<file path="config.mk">
export PLATFORM = asap7
export DESIGN_NAME = multiword_adder
export DESIGN_NICKNAME = d
export VERILOG_FILES = /design/src/rtl/multiword_adder.sv
export SDC_FILE = /design/constraint.sdc
export NUM_CORES = 1
export LEC_CHECK = 0
export BUFFER_PORTS_ARGS = -buffer_cell BUFx3_ASAP7_75t_R
export CORE_MARGIN = 2
export CORE_UTILIZATION = 47
export CORNER = WC
export CTS_CLUSTER_DIAMETER = 40
export DETAILED_ROUTE_END_ITERATION = 10
export PLACE_DENSITY_LB_ADDON = 0.1
export SYNTH_ARGS = -nofsm -noshare
export SYNTH_HDL_FRONTEND = slang
export SYNTH_SLANG_ARGS = --single-unit
</file>
<file path="constraint.sdc">
# times in ps, capacitances in fF
create_clock -name clk -period 461 [get_ports clk]
set_input_delay 92.2 -clock clk [delete_from_list [all_inputs] [get_ports clk]]
set_output_delay 92.2 -clock clk [all_outputs]
set_load 2 [all_outputs]
</file>
<file path="src/rtl/multiword_adder.sv">
// Pipelined multi-word adder: carries chain across beats, one registered output stage.
// Optional subtract mode is compiled in with `define SUBTRACT_EN.
module multiword_adder #(
    parameter int WIDTH = 8,
    parameter int IDX_W = 4
) (
    input  logic             clk,
    input  logic             rst,
    input  logic             in_valid,
    output logic             in_ready,
    input  logic [WIDTH-1:0] in_a,
    input  logic [WIDTH-1:0] in_b,
    input  logic             in_last,
    input  logic             in_sub,
    output logic             out_valid,
    input  logic             out_ready,
    output logic [WIDTH-1:0] out_sum,
    output logic             out_carry,
    output logic             out_last,
    output logic             out_ovf,
    output logic [IDX_W-1:0] out_idx
);

    typedef enum logic {
        IDLE,
        CHAIN
    } state_e;

    state_e             state_q, state_d;
    logic               carry_q;
    logic               out_valid_q;
    logic [WIDTH-1:0]   out_sum_q;
    logic               out_carry_q;
    logic               out_last_q;
    logic               out_ovf_q;
    logic [IDX_W-1:0]   out_idx_q;

    logic               accept;
    logic               first;
    logic               sub_cur;
    logic               cin;
    logic [WIDTH-1:0]   b_eff;
    logic [WIDTH:0]     full_sum;
    logic               ovf_d;

    assign in_ready = !rst && (!out_valid_q || out_ready);
    assign accept   = in_valid && in_ready;
    assign first    = (state_q == IDLE);

`ifdef SUBTRACT_EN
    logic sub_q;

    // Mode is taken from in_sub on the first beat and held for the rest of the chain.
    always_ff @(posedge clk) begin
        if (rst) begin
            sub_q <= 1'b0;
        end else if (accept && first) begin
            sub_q <= in_sub;
        end
    end

    assign sub_cur = first ? in_sub : sub_q;
`else
    logic unused_sub;

    assign unused_sub = in_sub;
    assign sub_cur    = 1'b0;
`endif

    assign b_eff    = sub_cur ? ~in_b : in_b;
    assign cin      = first ? sub_cur : carry_q;
    assign full_sum = {1'b0, in_a} + {1'b0, b_eff} + (WIDTH + 1)'(cin);
    assign ovf_d    = in_last && (in_a[WIDTH-1] == b_eff[WIDTH-1])
                              && (full_sum[WIDTH-1] != in_a[WIDTH-1]);

    // NOTE: combinational blocks assign every output a default first so no latch is inferred.
    always_comb begin
        state_d = state_q;
        if (accept) begin
            state_d = in_last ? IDLE : CHAIN;
        end
    end

    // NOTE: sequential state uses non-blocking assignments so all flops update from pre-edge values.
    always_ff @(posedge clk) begin
        if (rst) begin
            state_q     <= IDLE;
            carry_q     <= 1'b0;
            out_valid_q <= 1'b0;
            out_sum_q   <= '0;
            out_carry_q <= 1'b0;
            out_last_q  <= 1'b0;
            out_ovf_q   <= 1'b0;
            out_idx_q   <= '0;
        end else begin
            state_q <= state_d;
            if (accept) begin
                out_valid_q <= 1'b1;
                out_sum_q   <= full_sum[WIDTH-1:0];
                out_carry_q <= full_sum[WIDTH];
                carry_q     <= full_sum[WIDTH];
                out_last_q  <= in_last;
                out_ovf_q   <= ovf_d;
                // Index wraps silently; the carry chain does not depend on it.
                out_idx_q   <= first ? '0 : out_idx_q + IDX_W'(1);
            end else if (out_ready) begin
                out_valid_q <= 1'b0;
            end
        end
    end

    assign out_valid = out_valid_q;
    assign out_sum   = out_sum_q;
    assign out_carry = out_carry_q;
    assign out_last  = out_last_q;
    assign out_ovf   = out_ovf_q;
    assign out_idx   = out_idx_q;

endmodule

</file>
==> results.py, run 1 <==
metrics = {
    "floorplan": {
        "initial_core_util_pct": 49.4,
        "io_pins": 39,
        "die_h_um": 9.87,
        "die_w_um": 9.87,
        "core_um2": 32.8,
        "std_cell_rows": 21,
        "die-area_um2": 97.4,
    },
    "job": {
        "maxCapViolations": 0,
    },
    "layout": {
        "syn2layout_area_growth_pct": 29.0,
        "num_antenna_cells": 0,
        "drive_gt1_share_pct": 48.3,
        "final_nets": 197,
        "postLayoutCellArea_um2": 20.9,
        "nFillCells": 201,
    },
    "setup_path": {
        "regToRegEndpoint": "out_sum[6]$_SDFFE_PP0P_",
        "endpoint_kind": "register",
        "crit_end": "out_sum[6]$_SDFFE_PP0P_",
        "reg2reg_slack_ps": 5,
        "critPathArrivalTime_ps": 524,
        "cp-startpoint": "state_q$_SDFFE_PP0P_",
        "crit_type": "register to register",
        "startpoint_type": "register",
        "cp.required_ps": 529,
        "crit_fanout": 2,
        "reg2reg_depth": 11,
        "reg2reg_from": "state_q$_SDFFE_PP0P_",
    },
    "sta": {
        "finalCriticalPeriod_ps": 456,
        "postLayoutSetupSlackWorst_ps": 5.16,
        "tightest_slew_ps": 149,
        "finalCritPeriodShare_pct": 98.9,
        "slew_headroom_pct": 53.5,
        "fin_skew_ps": 4.79,
        "setup_tns_ps": 0,
        "rsz0062_at_grt": "true",
        "drv_slew": 0,
        "hold_viol_final": 0,
        "setup_viol": 0,
        "fmax_ghz": 2.19,
    },
    "synthesis": {
        "synth_comb_area_leader": "compound AO/OA/AOI/OAI gates",
        "ys_seq_area_share_pct": 30.6,
        "synth_fp_nets": 157,
        "synthesis.area_um2": 16.2,
        "syn_inst": 133,
        "ys_warn_count": 1,
        "ys_ff_latch": 17,
        "yosys.area_share.simple_pct": 18.9,
        "synthXorXnorAreaFrac_pct": 10.9,
        "synth_area_per_cell_um2": 0.122,
        "yosys.area_share.adder_pct": 5.76,
        "synth_compound_area_share_pct": 23.9,
        "synth_cell_types": 30,
    },
    "cts": {
        "path_clk_slew_ps": 50,
        "clkSinkCount": 17,
        "numCtsBuffers": 3,
        "clk_latency_ps": 67,
        "htree_levels": 1,
        "clk_path_buf_depth": 2,
        "cts_tree": "built",
        "root_buffer": "BUFx2",
        "post_cts_resized": 0,
        "postCtsSetupBuffers": 0,
        "postCtsHoldBufs": 0,
    },
    "route": {
        "vias": 1270,
        "drt_iter0_markers": 26,
        "drcViolationCount": 0,
        "vias_per_cell": 5.93,
        "first_pass_iters": 2,
        "wl_um": 336,
        "wire_per_inst_um": 1.57,
        "final_antenna_net_count": 0,
    },
    "place": {
        "port-buffer-count": 37,
        "post_dp_cell_area_um2": 20.3,
        "hpwl_um": 282,
        "place_congestion": 0.488,
        "dp_slack_ps": -1.15,
    },
    "worst_hold_path": {
        "hold_class": "input pin to register",
    },
    "global_routing": {
        "grt_pass1_wl_um": 555,
        "gr-usage-all-layers_pct": 4.35,
        "grt_start_max_net_pins": 16,
        "grt_pass1_vias": 1191,
        "grt.overflow.total": 0,
    },
    "pwr": {
        "leakage_nw": 257,
        "peakVddDrop_mv": 3.05,
        "power_mw": 0.0962,
        "cellPowerDensity_mw_per_mm2": 4600,
    },
    "run_status": {
        "status": "finished, final reports clean",
    },
}
synthesized netlist by cell type:
cell type / count / share of area, %
OA22x2: 1 / 0.90
OAI22x1: 1 / 0.90
NAND2x1: 3 / 1.6
BUFx2: 6 / 2.7
XOR2x2: 6 / 5.9
AO221x2: 1 / 0.99
AND4x1: 1 / 0.63
OA21x2: 3 / 1.9
OA31x2: 1 / 1.4
MAJx2: 4 / 3.2
AO21x1: 15 / 8.1
AND3x1: 9 / 4.9
AO32x1: 2 / 1.4
OR5x1: 1 / 0.72
XNOR2x2: 5 / 5.0
INVx1: 22 / 5.9
OR2x2: 3 / 1.6
DFFHQNx1: 17 / 31
AND2x2: 6 / 3.2
BUFx3: 1 / 0.54
AO221x1: 2 / 1.8
OR4x1: 1 / 0.63
OR3x1: 4 / 2.2
OA211x2: 5 / 3.6
AOI21x1: 3 / 2.2
FAx1: 2 / 2.5
BUFx5: 1 / 0.72
AO22x1: 1 / 0.81
OR2x4: 1 / 0.72
NOR2x1: 5 / 2.7
routing by layer:
layer	vias up	track usage, %	share of wire, %	wire [um]
M1	520	-	-	-
M2	680	9.19	40	133
M3	55	8.02	46	153
M4	15	2.25	10	34
M5	0	1.88	4.5	15
M6	0	0	0	0
M7	-	0	0	0
where the power goes:
part	leakage, nW	total [mW]	internal, mW	switching, mW
sequential	46.5	0.0393	0.0383	0.000974
combinational	203	0.0330	0.0188	0.0140
clock	7.07	0.0238	0.0124	0.0115
total	257	0.0962	0.0695	0.0264
how the worst min path moves through the flow:
stage / start / endpoint / depth (start not counted)
after floorplan: rst / out_idx[2]$_SDFFE_PP0P_ / 1
final: rst / out_idx[2]$_SDFFE_PP0P_ / 2
after CTS: rst / out_idx[2]$_SDFFE_PP0P_ / 2
after global placement: out_ovf$_SDFFE_PP0P_ / out_ovf$_SDFFE_PP0P_ / 2
after global routing: rst / out_idx[2]$_SDFFE_PP0P_ / 2
after detailed placement: out_ovf$_SDFFE_PP0P_ / out_ovf$_SDFFE_PP0P_ / 2
sequential cells by signal (all words and copies together) (netlist names):
signal	flops
out_carry	1
out_idx	4
out_last	1
out_ovf	1
out_sum	8
out_valid	1
state_q	1
placed cells by master, fill, tap and decap left out, types with 3 or more instances in the layout:
cell      count
BUFx2         8
AND3x1        9
XOR2x2        6
INVx1        22
OR3x1         4
NAND2x1       3
DFFHQNx1     17
XNOR2x2       5
OA211x2       5
OA21x2        3
MAJx2         4
BUFx3        38
AO21x1       15
AND2x2        6
AOI21x1       3
NOR2x1        5
OR2x2         3
cells by family (layout without fill, tap and decap cells):
group,after synthesis,in the layout
AO/OA/AOI/OAI,35,35
XOR/XNOR,11,11
adder cells (fa/ha/maj),6,6
buffers and inverters,30,69
flip-flops,17,17
AND/OR/NAND/NOR,34,34
critical path, cell delays in order, from the launching register on:
cell,delay [ps]
DFFHQNx1,92
NOR2x1,31
FAx1,36
INVx1,33
FAx1,43
INVx1,26
OA22x2,45
AO221x1,50
BUFx3,32
AOI21x1,18
NOR2x1,19
AO21x1,31
area by class of cell:
cell class	instances	area (um2)	area share, %
tap	42	1.22	5.86
timing repair buffer	43	3.69	17.7
inverter	22	0.962	4.61
sequential	17	4.96	23.7
multi-input combinational	86	9.64	46.1
clock buffer	4	0.423	2.02
metrics by stage:
stage,utilization [%],cells,hold WS (ps)
floorplan,-,133,83.5
global placement,62.0,208,99.6
detailed placement,62.0,208,102
CTS,63.3,212,32.3
global route,63.8,214,29.9
finish,63.8,214,33.7
Power figures use the tool's default switching activity.
==> run 2, diff against run 1 <==
CORE_UTILIZATION = 50   (was 47)
clock period = 581 ps   (was 461 ps; I/O delays follow)
==> run 2 against run 1 <==
  * Worst setup slack improved by 72 ps
  * Power fell by 27%
  * Routed wire length fell by 3.9%
  * Critical path depth fell by 1
  * Register-to-register slack improved by 72 ps
  * First-iteration DRC count fell by 7.7%
  * Critical endpoint unchanged
==> results.py, run 2 (same netlist as run 1, synthesis figures left out) <==
metrics = {
    "run_status": {
        "status": "finished, final reports clean",
    },
    "route": {
        "drt_iter0_markers": 24,
        "drcViolationCount": 0,
        "wire_per_inst_um": 1.57,
        "wl_m4_um": 31,
        "final_antenna_net_count": 0,
        "drt-m2-wl_um": 133,
        "first_pass_iters": 3,
        "vias_per_cell": 5.87,
        "vias": 1210,
        "wl_m3_um": 143,
        "wl_um": 323,
    },
    "sta": {
        "setup_tns_ps": 0,
        "fmax_ghz": 1.99,
        "slew_headroom_pct": 49.7,
        "hold_viol_final": 0,
        "finalCritPeriodShare_pct": 86.7,
        "tightest_slew_ps": 161,
        "rsz0062_at_grt": "false",
        "setup_viol": 0,
        "drv_slew": 0,
        "finalCriticalPeriod_ps": 504,
        "fin_skew_ps": 4.92,
        "postLayoutSetupSlackWorst_ps": 77.2,
    },
    "setup_path": {
        "critPathArrivalTime_ps": 554,
        "cp.required_ps": 631,
        "reg2reg_slack_ps": 77,
        "crit_type": "register to register",
        "startpoint_type": "register",
        "worstPathCellList": "NOR2x1 > FAx1 > INVx1 > FAx1 > INVx1 > OA22x2 > AO221x1 > AND3x1 > NOR2x1 > AO21x1",
        "crit_path_max_incr_delay_ps": 117,
        "cpMaxStageDelayCell": "DFFHQNx1",
        "critPathBufInv": 2,
        "cpLargestDelayFamily": "compound AO/OA/AOI/OAI gates",
        "crit_fanout": 6,
        "endpoint_kind": "register",
    },
    "cts": {
        "clk_path_buf_depth": 2,
        "cts_tree": "built",
        "root_buffer": "BUFx2",
        "postCtsHoldBufs": 0,
        "post_cts_resized": 0,
        "clkSinkCount": 17,
        "path_clk_slew_ps": 47,
        "clk_latency_ps": 64,
        "numCtsBuffers": 3,
        "htree_levels": 1,
        "postCtsSetupBuffers": 0,
    },
    "pwr": {
        "leakage_nw": 246,
        "p_sw_mw": 0.0201,
        "seqPwrFrac_pct": 44.6,
        "peakVddDrop_mv": 2.82,
        "p_sw_share_pct": 28.5,
        "cellPowerDensity_mw_per_mm2": 3480,
        "clkPwrFrac_pct": 19.7,
        "internal_power_mw": 0.0501,
        "power_frac_comb_pct": 35.8,
    },
    "global_routing": {
        "grt.overflow.total": 0,
        "gr-usage-all-layers_pct": 4.20,
        "grt_pass1_vias": 1188,
        "grt_start_max_net_pins": 19,
        "grt_pass1_wl_um": 535,
    },
    "worst_hold_path": {
        "hold_class": "input pin to register",
    },
    "place": {
        "numPlacedInstances": 202,
        "hpwl_um": 267,
        "place_congestion": 0.498,
        "dp_slack_ps": 79.8,
        "port-buffer-count": 37,
    },
    "layout": {
        "layout.cells.non_filler": 206,
        "largest_register_ffs": 8,
        "drive_gt1_share_pct": 46.4,
        "final_nets": 191,
        "syn2layout_area_growth_pct": 25.0,
        "final_cell_mix": "BUFx3, INVx1, DFFHQNx1",
        "postLayoutCoreUtil_pct": 66.8,
        "final_common_cell": "BUFx3",
        "num_antenna_cells": 0,
    },
    "floorplan": {
        "core_um2": 30.3,
        "die-area_um2": 93.9,
        "initial_core_util_pct": 53.4,
        "io_pins": 39,
        "die_w_um": 9.69,
        "std_cell_rows": 20,
        "die_h_um": 9.69,
    },
    "job": {
        "maxCapViolations": 0,
    },
}
==> run 2: cell count changes in the layout (fill, tap and decap cells not counted) <==
cell	delta
BUFx3	-1
BUFx2	-4
BUFx10	-1
==> run 2: layout make-up <==
| type | count | area [um2] |
|---|---|---|
| Clock buffer | 4 | 0.292 |
| Fill cell | 178 | 10.1 |
| Inverter | 22 | 0.962 |
| Multi-Input combinational cell | 86 | 9.64 |
| Sequential cell | 17 | 4.96 |
| Tap cell | 40 | 1.17 |
| Timing Repair Buffer | 37 | 3.24 |
==> run 2: worst register-to-register path, stage delays in order (launching register included) <==
cell and delay (ps):
DFFHQNx1 117, NOR2x1 42, FAx1 38, INVx1 34, FAx1 50, INVx1 29
OA22x2 46, AO221x1 53, AND3x1 34, NOR2x1 17, AO21x1 28
==> run 2: final timing paths <==
| path | to | start | depth (start not counted) |
|---|---|---|---|
| max | out_sum[6]$_SDFFE_PP0P_ | state_q$_SDFFE_PP0P_ | 10 |
| min reg2reg | out_ovf$_SDFFE_PP0P_ | out_ovf$_SDFFE_PP0P_ | 2 |
| min | out_idx[2]$_SDFFE_PP0P_ | rst | 2 |
| max reg2reg | out_sum[6]$_SDFFE_PP0P_ | state_q$_SDFFE_PP0P_ | 10 |
==> run 2: stage by stage <==
stage	cell area (um2)	total power [mW]	hold slack, ps
2_1_floorplan	16.2	0.0505	98.7
3_3_place_gp	20.0	0.0577	99.4
3_5_place_dp	20.0	0.0580	103
4_1_cts	20.3	0.0710	60.3
5_1_grt	20.3	0.0730	57.7
6_report	20.3	0.0704	61.2
==> run 2: metal layers <==
layer	track usage, %	part of all wire [%]
M2	8.69	41
M3	7.93	44
M4	2.50	9.6
M5	1.39	4.6
M6	0	0
M7	0	0
==> run 2: power by group through the flow <==
| stage | registers [mW] | logic [mW] | clock network, mW |
|---|---|---|---|
| CTS | 0.0314 | 0.0256 | 0.0140 |
| global route | 0.0315 | 0.0266 | 0.0149 |
| floorplan | 0.0324 | 0.0181 | 0 |
| finish | 0.0314 | 0.0252 | 0.0138 |
| global placement | 0.0325 | 0.0252 | 0 |
| detailed placement | 0.0325 | 0.0255 | 0 |
==> run 3, diff against run 2 <==
CAP_MARGIN = 20   (was unset)
CORE_UTILIZATION = 45   (was 50)
SLEW_MARGIN = 20   (was unset)
==> run 3 against run 2 <==
  * Power is 7.0% higher
  * Via count grew 0.25%
  * Critical path depth unchanged
  * Sequential cell count unchanged
  * Combinational power hardly changed
  * Register-to-register slack about the same
  * Core utilization is 6.1 points lower
==> results.py, run 3 (same netlist as run 1, synthesis figures left out) <==
metrics = {
    "run_status": {
        "status": "finished, final reports clean",
    },
    "setup_path": {
        "crit_type": "register to register",
        "cp-startpoint": "state_q$_SDFFE_PP0P_",
        "endpoint_kind": "register",
        "crit_fanout": 6,
        "critPathArrivalTime_ps": 550,
        "cp.required_ps": 628,
        "startpoint_type": "register",
        "reg2reg_from": "state_q$_SDFFE_PP0P_",
    },
    "place": {
        "dp_slack_ps": 81.2,
        "port-buffer-count": 37,
        "post_dp_cell_area_um2": 20.0,
        "place_congestion": 0.503,
        "hpwl_um": 272,
    },
    "pwr": {
        "leakage_nw": 250,
        "clkPwrFrac_pct": 25.0,
        "peakVddDrop_mv": 1.01,
        "power_frac_comb_pct": 33.5,
        "cellPowerDensity_mw_per_mm2": 3690,
        "seqPwrFrac_pct": 41.6,
        "internal_power_mw": 0.0545,
        "p_sw_mw": 0.0206,
        "p_sw_share_pct": 27.4,
    },
    "floorplan": {
        "die_h_um": 10.0,
        "std_cell_rows": 21,
        "die-area_um2": 100,
        "core_um2": 33.7,
        "die_w_um": 10.0,
        "io_pins": 39,
        "initial_core_util_pct": 48.1,
    },
    "job": {
        "maxCapViolations": 0,
    },
    "sta": {
        "hold_viol_final": 0,
        "fin_skew_ps": 5.95,
        "finalCritPeriodShare_pct": 86.7,
        "setup_tns_ps": 0,
        "tightest_slew_ps": 160,
        "drv_slew": 0,
        "slew_headroom_pct": 50.1,
        "setup_viol": 0,
        "fmax_ghz": 1.99,
        "rsz0062_at_grt": "false",
        "finalCriticalPeriod_ps": 504,
        "postLayoutSetupSlackWorst_ps": 77.2,
        "fin_hold_ws_ps": 57.1,
    },
    "route": {
        "vias": 1213,
        "drcViolationCount": 0,
        "vias_per_cell": 5.83,
        "final_antenna_net_count": 0,
        "first_pass_iters": 3,
        "drt_iter0_markers": 29,
        "wire_per_inst_um": 1.58,
        "wl_um": 329,
    },
    "layout": {
        "final_common_cell": "BUFx3",
        "largest_register_ffs": 8,
        "num_antenna_cells": 0,
        "final_nets": 191,
        "syn2layout_area_growth_pct": 26.2,
        "drive_gt1_share_pct": 46.4,
        "final_cell_mix": "BUFx3, INVx1, DFFHQNx1",
        "postLayoutCellArea_um2": 20.4,
        "nFillCells": 192,
    },
    "worst_hold_path": {
        "min_from": "rst",
        "hold_class": "input pin to register",
    },
    "cts": {
        "cts_tree": "built",
        "post_cts_resized": 0,
        "htree_levels": 1,
        "postCtsSetupBuffers": 0,
        "clk_path_buf_depth": 2,
        "path_clk_slew_ps": 51,
        "clk_latency_ps": 67,
        "clkSinkCount": 17,
        "root_buffer": "BUFx2",
        "numCtsBuffers": 3,
        "postCtsHoldBufs": 0,
    },
    "global_routing": {
        "grt_start_max_net_pins": 19,
        "grt_pass1_vias": 1148,
        "grt_pass1_wl_um": 532,
        "gr-usage-all-layers_pct": 4.12,
        "grt.overflow.total": 0,
    },
}
## run 3: cell type report
type / count / area, um2 / area share [%]
repair buffers: 37 / 3.24 / 15.8
flip-flops and latches: 17 / 4.96 / 24.3
well taps: 42 / 1.22 / 5.99
multi-input cells: 86 / 9.64 / 47.1
clock buffers: 4 / 0.423 / 2.07
inverters: 22 / 0.962 / 4.71
## run 3: final timing paths
| path | depth (start not counted) | end | slack, ps |
|---|---|---|---|
| worst max-delay path | 10 | out_sum[6]$_SDFFE_PP0P_ | 77 |
| worst min-delay path | 2 | out_idx[2]$_SDFFE_PP0P_ | 57 |
| worst max register to register | 10 | out_sum[6]$_SDFFE_PP0P_ | 77 |
| worst min register to register | 2 | out_ovf$_SDFFE_PP0P_ | 100 |
## run 3: metal layers
metal  GRT usage, %  vias up  wire length, um
M7                0        -                0
M6                0        0                0
M5             2.52        0               22
M4             2.12       22               33
M3             7.27       69              147
M2             8.45      614              125
M1                -      508                -
## run 3: power by group through the flow
| stage | Combinational, mW | Clock, mW | Sequential (mW) |
|---|---|---|---|
| after floorplan | 0.0181 | 0 | 0.0324 |
| after global placement | 0.0253 | 0 | 0.0325 |
| after detailed placement | 0.0256 | 0 | 0.0325 |
| after CTS | 0.0256 | 0.0190 | 0.0313 |
| after global routing | 0.0266 | 0.0200 | 0.0314 |
| final | 0.0252 | 0.0188 | 0.0313 |
## run 3: critical path, stage by stage, from the launching register on
cell and delay [ps]:
DFFHQNx1 117, NOR2x1 39, FAx1 38, INVx1 34, FAx1 50, INVx1 29, OA22x2 45, AO221x1 53
AND3x1 34, NOR2x1 16, AO21x1 28
## run 3: metrics by stage
stage                     power, mW  utilization, %  instances
after global routing         0.0780            60.7        208
after floorplan              0.0505               -        133
after CTS                    0.0760            60.7        208
after global placement       0.0578            59.4        204
final                        0.0754            60.7        208
after detailed placement     0.0581            59.4        204
